[config.mk]
export PLATFORM = asap7
export DESIGN_NAME = ahbl_input_stage
export DESIGN_NICKNAME = d
export VERILOG_FILES = /design/src/rtl/ahbl_input_stage.sv
export SDC_FILE = /design/constraint.sdc
export NUM_CORES = 1
export LEC_CHECK = 0
export ABC_CLOCK_PERIOD_IN_PS = 220
export BUFFER_PORTS_ARGS = -buffer_cell BUFx2_ASAP7_75t_R
export CAP_MARGIN = 40
export CORE_AREA = 1 1 9.9 10.1
export CORNER = BC
export CTS_CLUSTER_SIZE = 12
export DETAILED_ROUTE_END_ITERATION = 12
export DIE_AREA = 0 0 10.9 11.1
export PLACE_DENSITY_LB_ADDON = 0.12
export RECOVER_POWER = 25
export SLEW_MARGIN = 10
export SYNTH_ARGS = -nofsm -noshare
export SYNTH_HDL_FRONTEND = slang
export SYNTH_SLANG_ARGS = --single-unit
[constraint.sdc]
# times in ps, capacitances in fF
create_clock -name HCLK -period 220 [get_ports HCLK]
set_input_delay 11 -clock HCLK [delete_from_list [all_inputs] [get_ports HCLK]]
set_output_delay 11 -clock HCLK [all_outputs]
set_load 3 [all_outputs]
[src/rtl/ahbl_input_stage.sv]
// AHB-Lite per-master address-phase input stage: holds phases the mux cannot take,
// stalls the master, optional local alignment ERROR (AHBL_INPUT_STAGE_ALIGN_CHK_EN).
package ahbl_bus_mux_defines;
  typedef struct packed {
    logic [31:0] haddr;
    logic [2:0]  hburst;
    logic        hmastlock;
    logic [3:0]  hprot;
    logic [2:0]  hsize;
    logic [1:0]  htrans;
    logic        hwrite;
  } aphase_t;
endpackage

module ahbl_input_stage
  import ahbl_bus_mux_defines::*;
#(
  parameter int unsigned DATA_WIDTH = 32
) (
  input  logic        HCLK,
  input  logic        HRESETn,
  input  logic [31:0] M_HADDR,
  input  logic [2:0]  M_HBURST,
  input  logic        M_HMASTLOCK,
  input  logic [3:0]  M_HPROT,
  input  logic [2:0]  M_HSIZE,
  input  logic [1:0]  M_HTRANS,
  input  logic        M_HWRITE,
  output logic        M_HREADYOUT,
  output logic        M_HRESP,
  output aphase_t     out_aphase,
  output logic        out_req,
  input  logic        mux_accept,
  input  logic        dphase_active,
  input  logic        S_HREADY,
  input  logic        S_HRESP
);

  localparam int unsigned MAX_SIZE = $clog2(DATA_WIDTH / 8);
  localparam logic [1:0]  HTRANS_NONSEQ = 2'b10;
  localparam logic [1:0]  HTRANS_SEQ    = 2'b11;
  localparam logic [2:0]  HBURST_INCR   = 3'b001;

  typedef enum logic [1:0] {NORM, ERR1, ERR2} rsp_state_t;

  rsp_state_t rsp_state;
  logic       hold_valid;
  aphase_t    hold_reg;
  aphase_t    live_aphase;
  aphase_t    store_aphase;
  logic       live_req;
  logic       legal;

  assign live_aphase = '{haddr: M_HADDR, hburst: M_HBURST, hmastlock: M_HMASTLOCK,
                         hprot: M_HPROT, hsize: M_HSIZE, htrans: M_HTRANS,
                         hwrite: M_HWRITE};

  // A held SEQ beat is replayed as the start of an undefined-length INCR burst
  always_comb begin
    store_aphase = live_aphase;
    if (M_HTRANS == HTRANS_SEQ) begin
      store_aphase.htrans = HTRANS_NONSEQ;
      store_aphase.hburst = HBURST_INCR;
    end
  end

  assign live_req = M_HREADYOUT & M_HTRANS[1];

`ifdef AHBL_INPUT_STAGE_ALIGN_CHK_EN
  logic [31:0] addr_mask;
  always_comb begin
    addr_mask = (32'(1) << M_HSIZE) - 32'(1);
    legal     = (32'(M_HSIZE) <= MAX_SIZE) && ((M_HADDR & addr_mask) == 32'(0));
  end
`else
  assign legal = 1'b1;
`endif

  always_ff @(posedge HCLK or negedge HRESETn) begin
    if (!HRESETn) begin
      hold_valid <= 1'b0;
      hold_reg   <= '0;
      rsp_state  <= NORM;
    end else begin
      if (hold_valid && mux_accept) begin
        hold_valid <= 1'b0;
      end else if (live_req && legal && !mux_accept && !hold_valid) begin
        hold_valid <= 1'b1;
        hold_reg   <= store_aphase;
      end
`ifdef AHBL_INPUT_STAGE_ALIGN_CHK_EN
      // ERR2 drives HREADYOUT high, so a new illegal phase there restarts the response
      case (rsp_state)
        NORM:    rsp_state <= (live_req && !legal) ? ERR1 : NORM;
        ERR1:    rsp_state <= ERR2;
        ERR2:    rsp_state <= (live_req && !legal) ? ERR1 : NORM;
        default: rsp_state <= NORM;
      endcase
`else
      rsp_state <= NORM;
`endif
    end
  end

  // Master-side response; forced idle-ready while reset is asserted
  always_comb begin
    M_HREADYOUT = 1'b1;
    M_HRESP     = 1'b0;
    if (HRESETn) begin
      if (rsp_state == ERR1) begin
        M_HREADYOUT = 1'b0;
        M_HRESP     = 1'b1;
      end else if (rsp_state == ERR2) begin
        M_HREADYOUT = 1'b1;
        M_HRESP     = 1'b1;
      end else begin
        if (hold_valid)         M_HREADYOUT = 1'b0;
        else if (dphase_active) M_HREADYOUT = S_HREADY;
        if (dphase_active)      M_HRESP     = S_HRESP;
      end
    end
  end

  assign out_aphase = hold_valid ? hold_reg : live_aphase;
  assign out_req    = HRESETn & (hold_valid | (live_req & legal));

endmodule

==> flow_metrics.tcl, run 1 <==
set metrics [dict create \
    status "finished, final reports clean" \
    tns_ps 0 \
    number_of_input_and_output_port_buffers_inserted 100 \
    root_buffer "BUFx2_ASAP7_75t_R" \
    row_count 33 \
    antenna_cells 0 \
    placement.setup.worst_slack_ps 46.89 \
    fmax_ghz 4.773 \
    die_outline_height_um 11.10 \
    crit_path_max_fanout 47 \
    first_pass_iters 4 \
    required_time_reported_for_the_critical_path_endpoint_ps 209 \
    post-route-period-util 0.9524 \
    synth_sequential_area_ratio 0.4499 \
    largest_register_ffs 46 \
    cts-buffers-inserted 5 \
    syn-cell-area_um2 39.60 \
    worst_pin_slew_ps 153.5 \
    critical_path_endpoint_category "output port" \
    groute.usage.overall 0.09279 \
    hpwlAfterDp_um 583.8 \
    timing_worst_setup_path_type "reg -> out" \
    design.final.nets 554 \
    syn-instance-count 275 \
    clkLatencyLatePin_ps 41 \
    detail_route.wirelength_um 925 \
    post_route_cells_drive_above_1_share 0.5060 \
    synth-warning-count 1 \
    period_minus_slack_ps 209.5 \
    slew_headroom 0.5203 \
    cells_along_the_critical_path "BUFx24, NOR2x1, AO21x1, BUFx2" \
    skew_ps 3.800 \
    die_w_um 10.90 \
    dieArea_um2 121.0 \
    ys_ff_latch 47 \
    clock_sinks 47 \
    startpoint_type_of_the_worst_setup_path "flop" \
    irDropWorstVdd_uv 3816 \
    via_count 3473 \
    hold_violations 0 \
    antenna_left 0 \
    grt_first_pass_wirelength_um 1489 \
    route.detailed.drc 0 \
    grt_overflow_total 0 \
    area_delta_synth_final_pct 44.07 \
    mostFrequentLayoutCells "BUFx2_ASAP7_75t_R (198), AO21x1_ASAP7_75t_R (50), NOR2x1_ASAP7_75t_R (48)" \
    power_density_nw_per_um2 16560 \
    avgRoutedWirePerCell_um 1.629 \
    slew_viol_final 0 \
    post_synth_num_cell_types 16 \
    coreArea_um2 78.91 \
    final.fill_count 443 \
    critical_path.n_buffers_inverters 2 \
    post_drt_via_cell_ratio 6.114 \
    final_common_cell "BUFx2_ASAP7_75t_R" \
    tritoncts "done" \
    first_global_vias 3445 \
    detailedRoute.firstIterationViolations 70 \
    initial_utilization 0.5018 \
    hold_path.class "in -> reg" \
    timing.final.setup_violations 0 \
    arrival_ps 199 \
    leakagePower_nw 26.91 \
    rsz0062_at_grt "false" \
    boundaryPins 101 \
    layout.core_utilization 0.7230 \
    synth_area_per_cell_um2 0.1440 \
    timing.critical_path.slowest_cell_delay_ps 64 \
    clk_pin_slew_worst_paths_ps 31 \
    cts.repair.resized 0 \
    grt_start_max_net_pins 95 \
    clk_path_buf_depth 2 \
    timing.critical_path.max_delay_family "flip-flops" \
    fin_ws_ps 10.48 \
    reg2reg_setup_slack_ps 18 \
    crit_path_top_delay_cell "DFFASRHQNx1_ASAP7_75t_R" \
    drv_cap 0 \
    cts_max_level 2 \
    gp_congestion 0.5379 \
]
[through the flow]
step                hold slack, ps  cell area [µm²]  std cells  total power, W
floorplan                   -5.904            41.61        321       0.0006787
global placement             21.93            49.51        468       0.0007655
detailed placement           22.00            49.51        468       0.0007701
CTS                         0.9027            56.66        566       0.0009394
global route                0.9205            57.05        568       0.0009731
finish                       1.918            57.05        568       0.0009446
[kinds of logic after synthesis]
| group | synth area share |
|---|---|
| compound gates | 0.3568 |
| buf+inv | 0.06480 |
| simple gates | 0.1274 |
| other cells | 0.001105 |
| flops | 0.4499 |
[synthesized netlist by cell type]
| master | number | area (µm²) |
|---|---|---|
| NAND2x2_ASAP7_75t_R | 1 | 0.1458 |
| OR3x1_ASAP7_75t_R | 2 | 0.1750 |
| DFFASRHQNx1_ASAP7_75t_R | 47 | 17.82 |
| BUFx2_ASAP7_75t_R | 19 | 1.385 |
| BUFx6f_ASAP7_75t_R | 6 | 0.8748 |
| NOR2x1_ASAP7_75t_R | 48 | 4.199 |
| OAI21x1_ASAP7_75t_R | 45 | 5.249 |
| TIEHIx1_ASAP7_75t_R | 1 | 0.04374 |
| NAND2x1_ASAP7_75t_R | 2 | 0.1750 |
| INVx1_ASAP7_75t_R | 5 | 0.2187 |
| BUFx3_ASAP7_75t_R | 1 | 0.08748 |
| OR2x2_ASAP7_75t_R | 2 | 0.1750 |
| AOI21x1_ASAP7_75t_R | 1 | 0.1166 |
| AND3x1_ASAP7_75t_R | 2 | 0.1750 |
| AO21x1_ASAP7_75t_R | 50 | 4.374 |
| OA21x2_ASAP7_75t_R | 43 | 4.389 |
[metal layers]
metal | vias up | routed length (µm) | track usage
M7 | - | 0 | 0
M3 | 218 | 479 | 0.2022
M4 | 65 | 76 | 0.03154
M5 | 0 | 53 | 0.03581
M2 | 1849 | 315 | 0.1818
M6 | 0 | 0 | 0
M1 | 1341 | - | -
[cell type report]
cell class	instances	area [µm²]	share of cell area
clock inverters	1	0.07290	0.001278
flip-flops and latches	47	17.82	0.3123
multi-input cells	196	19.19	0.3363
well taps	66	1.925	0.03373
clock buffers	6	0.4374	0.007667
repair buffers	200	15.34	0.2688
tie cells	47	2.056	0.03603
inverters	5	0.2187	0.003833
[path summary, 6_finish.rpt]
check	cells past startpoint	from	to
max	4	hold_valid	out_aphase[17]
max reg2reg	6	hold_valid	hold_reg[20]
min	4	M_HTRANS[1]	hold_reg[12]
max in group asynchronous	3	HRESETn	hold_reg[7]
min in group asynchronous	3	HRESETn	hold_reg[25]
min reg2reg	1	hold_reg[12]	hold_reg[12]
[repair_timing]
item	4_1_cts	5_1_grt
setup buffers	0	1
hold endpoints to repair	92	0
hold buffers	91	0
endpoints found under the setup margin	0	21
[worst reg2reg max path, stage delays in order (launching register included)]
cell and delay, ps:
DFFASRHQNx1_ASAP7_75t_R 64, BUFx3_ASAP7_75t_R 22, NAND2x2_ASAP7_75t_R 7, OR2x2_ASAP7_75t_R 19, BUFx3_ASAP7_75t_R 38, OAI21x1_ASAP7_75t_R 21
OA21x2_ASAP7_75t_R 19
[power breakdown]
part           total [W]  switching (W)  internal, W  leakage (nW)
clock           0.000143       0.000103    0.0000395         0.310
combinational   0.000378       0.000175     0.000203          20.8
sequential      0.000424      0.0000609     0.000363          5.76
Power figures use the tool's default switching activity.
==> run 2: changes to the inputs <==
- SETUP_SLACK_MARGIN: unset -> 40.0
==> flow_metrics.tcl, run 2 (synthesized netlist as in run 1, its figures left out) <==
set metrics [dict create \
    design.final.nets 572 \
    groute.layer.m2.usage 0.1974 \
    post_route_cells_drive_above_1_share 0.5423 \
    coreArea_um2 78.91 \
    boundaryPins 101 \
    route.detailed.drc 0 \
    grt_first_pass_wirelength_um 1601 \
    destination_of_the_worst_hold_path "hold_reg[12]" \
    skew_ps 4.564 \
    rsz0062_at_grt "true" \
    clkLatencyLatePin_ps 42 \
    period_minus_slack_ps 193.1 \
    timing_worst_setup_path_type "reg -> reg" \
    first_global_vias 3580 \
    tritoncts "done" \
    initial_utilization 0.5018 \
    final.fill_count 379 \
    post-route-period-util 0.8779 \
    final.hold.worst_slack_ps 2.488 \
    clock_sinks 47 \
    detailedRoute.firstIterationViolations 67 \
    irDropWorstVdd_uv 4034 \
    required_time_reported_for_the_critical_path_endpoint_ps 248 \
    clk_path_buf_depth 2 \
    grt_overflow_total 0 \
    detail_route.wirelength_um 1109 \
    slew_headroom 0.5193 \
    cts_max_level 2 \
    critical_path_endpoint_category "flop" \
    first_pass_iters 2 \
    global_route.usage.m3 0.2235 \
    gp_congestion 0.5379 \
    cts-buffers-inserted 5 \
    slew_viol_final 0 \
    reg2reg_depth 8 \
    final_common_cell "BUFx2_ASAP7_75t_R" \
    finalPower_w 0.001021 \
    drv_cap 0 \
    hpwlAfterDp_um 583.8 \
    dieArea_um2 121.0 \
    die_w_um 10.90 \
    root_buffer "BUFx2_ASAP7_75t_R" \
    timing.final.setup_violations 0 \
    startpoint_type_of_the_worst_setup_path "flop" \
    tns_ps 0 \
    hold_path.class "in -> reg" \
    antenna_left 0 \
    groute.usage.overall 0.1007 \
    groute.layer.m4.usage 0.03121 \
    post_drt_via_cell_ratio 6.372 \
    arrival_ps 221 \
    reg2reg_from "hold_valid" \
    leakagePower_nw 35.96 \
    largest_register_ffs 46 \
    hold_violations 0 \
    power_density_nw_per_um2 16140 \
    mostFrequentLayoutCells "BUFx2_ASAP7_75t_R (151), AO21x1_ASAP7_75t_R (50), DFFASRHQNx1_ASAP7_75t_R (47), TIEHIx1_ASAP7_75t_R (47), BUFx3_ASAP7_75t_R (47)" \
    die_outline_height_um 11.10 \
    critical_path.startpoint "hold_valid" \
    row_count 33 \
    globalRoute.busiestLayer "M3" \
    number_of_cells_traversed_by_the_worst_hold_path 4 \
    worst_pin_slew_ps 153.8 \
    area_delta_synth_final_pct 59.79 \
    fmax_ghz 5.178 \
    reg2reg_setup_slack_ps 27 \
    antenna_cells 0 \
    grt_start_max_net_pins 50 \
    avgRoutedWirePerCell_um 1.892 \
    crit_path_max_fanout 7 \
    worst_hold_launch "M_HTRANS[1]" \
    via_count 3734 \
    number_of_input_and_output_port_buffers_inserted 100 \
    status "finished, final reports clean" \
    clk_pin_slew_worst_paths_ps 32 \
    capture_instance_of_the_worst_register_to_register_path "hold_reg[15]" \
]
[run 2: cell count changes in the layout (fill, tap and decap cells not counted), sizes merged]
cell,previous run,this run
BUF,206,224
[run 2: worst max path at each step]
stage | to
after floorplan | hold_reg[11]
after global placement | hold_reg[11]
after detailed placement | hold_reg[12]
after CTS | out_aphase[28]
after global routing | out_aphase[11]
final | hold_reg[15]
[run 2: repair_timing]
| item | 4_1_cts | 5_1_grt |
|---|---|---|
| hold endpoints to repair | 92 | 0 |
| pin swaps | 13 | 9 |
| setup buffers | 2 | 3 |
| setup endpoints to repair | 48 | 94 |
| gates cloned | 4 | 11 |
| hold buffers | 91 | 0 |
| gates resized for setup | 37 | 69 |
[run 2: report_power, final]
group	switching [W]	total, W	leakage, nW	internal (W)
Sequential	0.0000649	0.000428	5.76	0.000363
Clock	0.000102	0.000141	0.310	0.0000395
Combinational	0.000194	0.000451	29.9	0.000257
Total	0.000361	0.00102	36.0	0.000660
[run 2: per-stage QoR]
stage               std cells  cell area, µm²  setup WS, ps    util
finish                    586           63.28         26.87  0.8019
global route              586           63.28         22.94  0.8019
CTS                       572           58.84         33.05  0.7458
detailed placement        468           49.51         46.89  0.6275
global placement          468           49.51         49.68  0.6275
floorplan                 321           41.61         51.70       -
[run 2: worst max-delay path: stages, from the launching register on]
cell and delay (ps):
DFFASRHQNx1_ASAP7_75t_R 47, BUFx6f_ASAP7_75t_R 18, BUFx12f_ASAP7_75t_R 17, NAND2x2_ASAP7_75t_R 9, OR2x6_ASAP7_75t_R 23, BUFx6f_ASAP7_75t_R 16, BUFx12f_ASAP7_75t_R 14, OAI21x1_ASAP7_75t_R 11
OA21x2_ASAP7_75t_R 19
[run 2: cell type report]
class,instances,area [µm²],share of cell area
clock buffer,6,0.4374,0.006912
clock inverter,1,0.07290,0.001152
inverter,5,0.2187,0.003456
multi-input combinational,196,19.95,0.3152
sequential,47,17.82,0.2816
tap,66,1.925,0.03041
tie,47,2.056,0.03249
timing repair buffer,218,20.81,0.3288
[run 2: metal layers]
layer  wire, µm  vias to the layer above
M3          586                      284
M6            0                        0
M7            0                        -
M5           56                        0
M1            -                     1377
M2          349                     2005
M4          116                       68
==> run 3: changes to the inputs <==
- ABC_CLOCK_PERIOD_IN_PS: 220 -> 200
- GPL_ROUTABILITY_DRIVEN: unset -> 0
- clock period: 220 -> 200 ps (I/O delays scaled with it)
==> flow_metrics.tcl, run 3 (synthesized netlist as in run 1, its figures left out) <==
set metrics [dict create \
    period_minus_slack_ps 193.3 \
    startpoint_type_of_the_worst_setup_path "flop" \
    rsz0062_at_grt "true" \
    power_density_nw_per_um2 18310 \
    crit_path_max_fanout 12 \
    initial_utilization 0.5018 \
    clk_path_buf_depth 2 \
    cells_along_the_critical_path "BUFx6f, BUFx24, NOR2x1, AO21x1, BUFx3" \
    timing.final.setup_violations 0 \
    arrival_ps 183 \
    slew_viol_final 0 \
    required_time_reported_for_the_critical_path_endpoint_ps 190 \
    grt_overflow_total 0 \
    mostFrequentLayoutCells "BUFx2_ASAP7_75t_R (185), AO21x1_ASAP7_75t_R (50), DFFASRHQNx1_ASAP7_75t_R (47), TIEHIx1_ASAP7_75t_R (47), OAI21x1_ASAP7_75t_R (45)" \
    placement.setup.worst_slack_ps 21.59 \
    number_of_input_and_output_port_buffers_inserted 100 \
    clockPowerShare 0.183 \
    cellInternalPower_w 0.0007669 \
    reg2reg_setup_slack_ps 16 \
    cts_max_level 2 \
    skew_ps 3.441 \
    via_count 3742 \
    row_count 33 \
    dieArea_um2 121.0 \
    hold_violations 0 \
    hold_path.class "in -> reg" \
    status "finished, final reports clean" \
    groute.usage.overall 0.1099 \
    design.final.nets 579 \
    die_outline_height_um 11.10 \
    grt_first_pass_wirelength_um 1717 \
    irDropWorstVdd_uv 5142 \
    clkLatencyLatePin_ps 41 \
    clk_pin_slew_worst_paths_ps 33 \
    timing.critical_path.slowest_cell_delay_ps 53 \
    power_frac_seq 0.401 \
    final.fill_count 398 \
    area_delta_synth_final_pct 60.97 \
    detailedRoute.firstIterationViolations 87 \
    timing_worst_setup_path_type "reg -> out" \
    detail_route.wirelength_um 1091 \
    slew_headroom 0.4788 \
    root_buffer "BUFx2_ASAP7_75t_R" \
    post_drt_via_cell_ratio 6.300 \
    fin_ws_ps 6.698 \
    final_common_cell "BUFx2_ASAP7_75t_R" \
    antenna_left 0 \
    first_pass_iters 3 \
    leakagePower_nw 37.08 \
    coreArea_um2 78.91 \
    route.detailed.drc 0 \
    antenna_cells 0 \
    boundaryPins 101 \
    clock_sinks 47 \
    crit_path_top_delay_cell "DFFASRHQNx1_ASAP7_75t_R" \
    avgRoutedWirePerCell_um 1.837 \
    first_global_vias 3619 \
    drv_cap 0 \
    die_w_um 10.90 \
    post_route_cells_drive_above_1_share 0.5398 \
    p_sw_w 0.0003999 \
    cts-buffers-inserted 5 \
    switching_share 0.3427 \
    tns_ps 0 \
    tritoncts "done" \
    grt_start_max_net_pins 48 \
    post-route-period-util 0.9665 \
    final.hold.worst_slack_ps 3.647 \
    power.share.combinational 0.415 \
    largest_register_ffs 46 \
    worst_pin_slew_ps 166.8 \
    fmax_ghz 5.173 \
    critical_path_endpoint_category "output port" \
    hpwlAfterDp_um 578.9 \
]
==> run 3: cell types whose count changed in the layout (fill, tap and decap cells not counted), sizes merged <==
cell,delta
BUF,+8
==> run 3: final timing paths <==
check | to | depth (start not counted) | from
worst min-delay path | hold_reg[4] | 4 | M_HSIZE[1]
max in group asynchronous | hold_reg[42] | 3 | HRESETn
worst max-delay path | out_aphase[20] | 5 | hold_valid
min in group asynchronous | hold_reg[21] | 3 | HRESETn
worst min register to register | hold_reg[12] | 1 | hold_reg[12]
worst max register to register | hold_reg[16] | 8 | hold_valid
==> run 3: through the flow <==
stage	cell area, µm²	total power [W]	utilization	std cells
CTS	63.23	0.001159	0.8014	591
global placement	49.60	0.0008427	0.6286	467
detailed placement	49.60	0.0008482	0.6286	467
finish	63.74	0.001167	0.8078	594
floorplan	41.79	0.0007478	-	321
global route	63.74	0.001199	0.8078	594
==> run 3: cell type report <==
cell class,instances,area (µm²),area share
Inverter,5,0.2187,0.003431
Tie cell,47,2.056,0.03225
Timing Repair Buffer,225,21.23,0.3330
Tap cell,66,1.925,0.03019
Sequential cell,47,17.82,0.2795
Multi-Input combinational cell,196,19.65,0.3083
Clock inverter,1,0.07290,0.001144
Clock buffer,7,0.7727,0.01212
==> run 3: power by group through the flow <==
stage	Combinational [W]	Sequential, W	Clock, W
6_report	0.000484	0.000468	0.000214
5_1_grt	0.000502	0.000473	0.000224
4_1_cts	0.000477	0.000467	0.000215
3_5_place_dp	0.000373	0.000476	0
3_3_place_gp	0.000369	0.000474	0
2_1_floorplan	0.000280	0.000468	0
==> run 3: routing by layer <==
layer / part of all wire / GRT usage / routed length, µm
M3: 0.50 / 0.2289 / 547
M2: 0.34 / 0.2409 / 376
M4: 0.11 / 0.03351 / 122
M7: 0 / 0 / 0
M5: 0.041 / 0.03164 / 45
M6: 0 / 0 / 0
==> run 3: repair_timing <==
action,CTS,global route
hold buffers,92,0
pin swaps,3,2
setup endpoints to repair,94,94
setup buffers,12,0
gates resized for setup,56,4
gates cloned,12,3
hold endpoints to repair,67,0
==> run 3: critical path, delay by kind of cell, from the launching register on <==
kind	cells	cell delay, ps
DFF	1	53
and+or+nand+nor	1	10
AOI/OAI and AO/OA	1	17
buffers and inverters	3	56
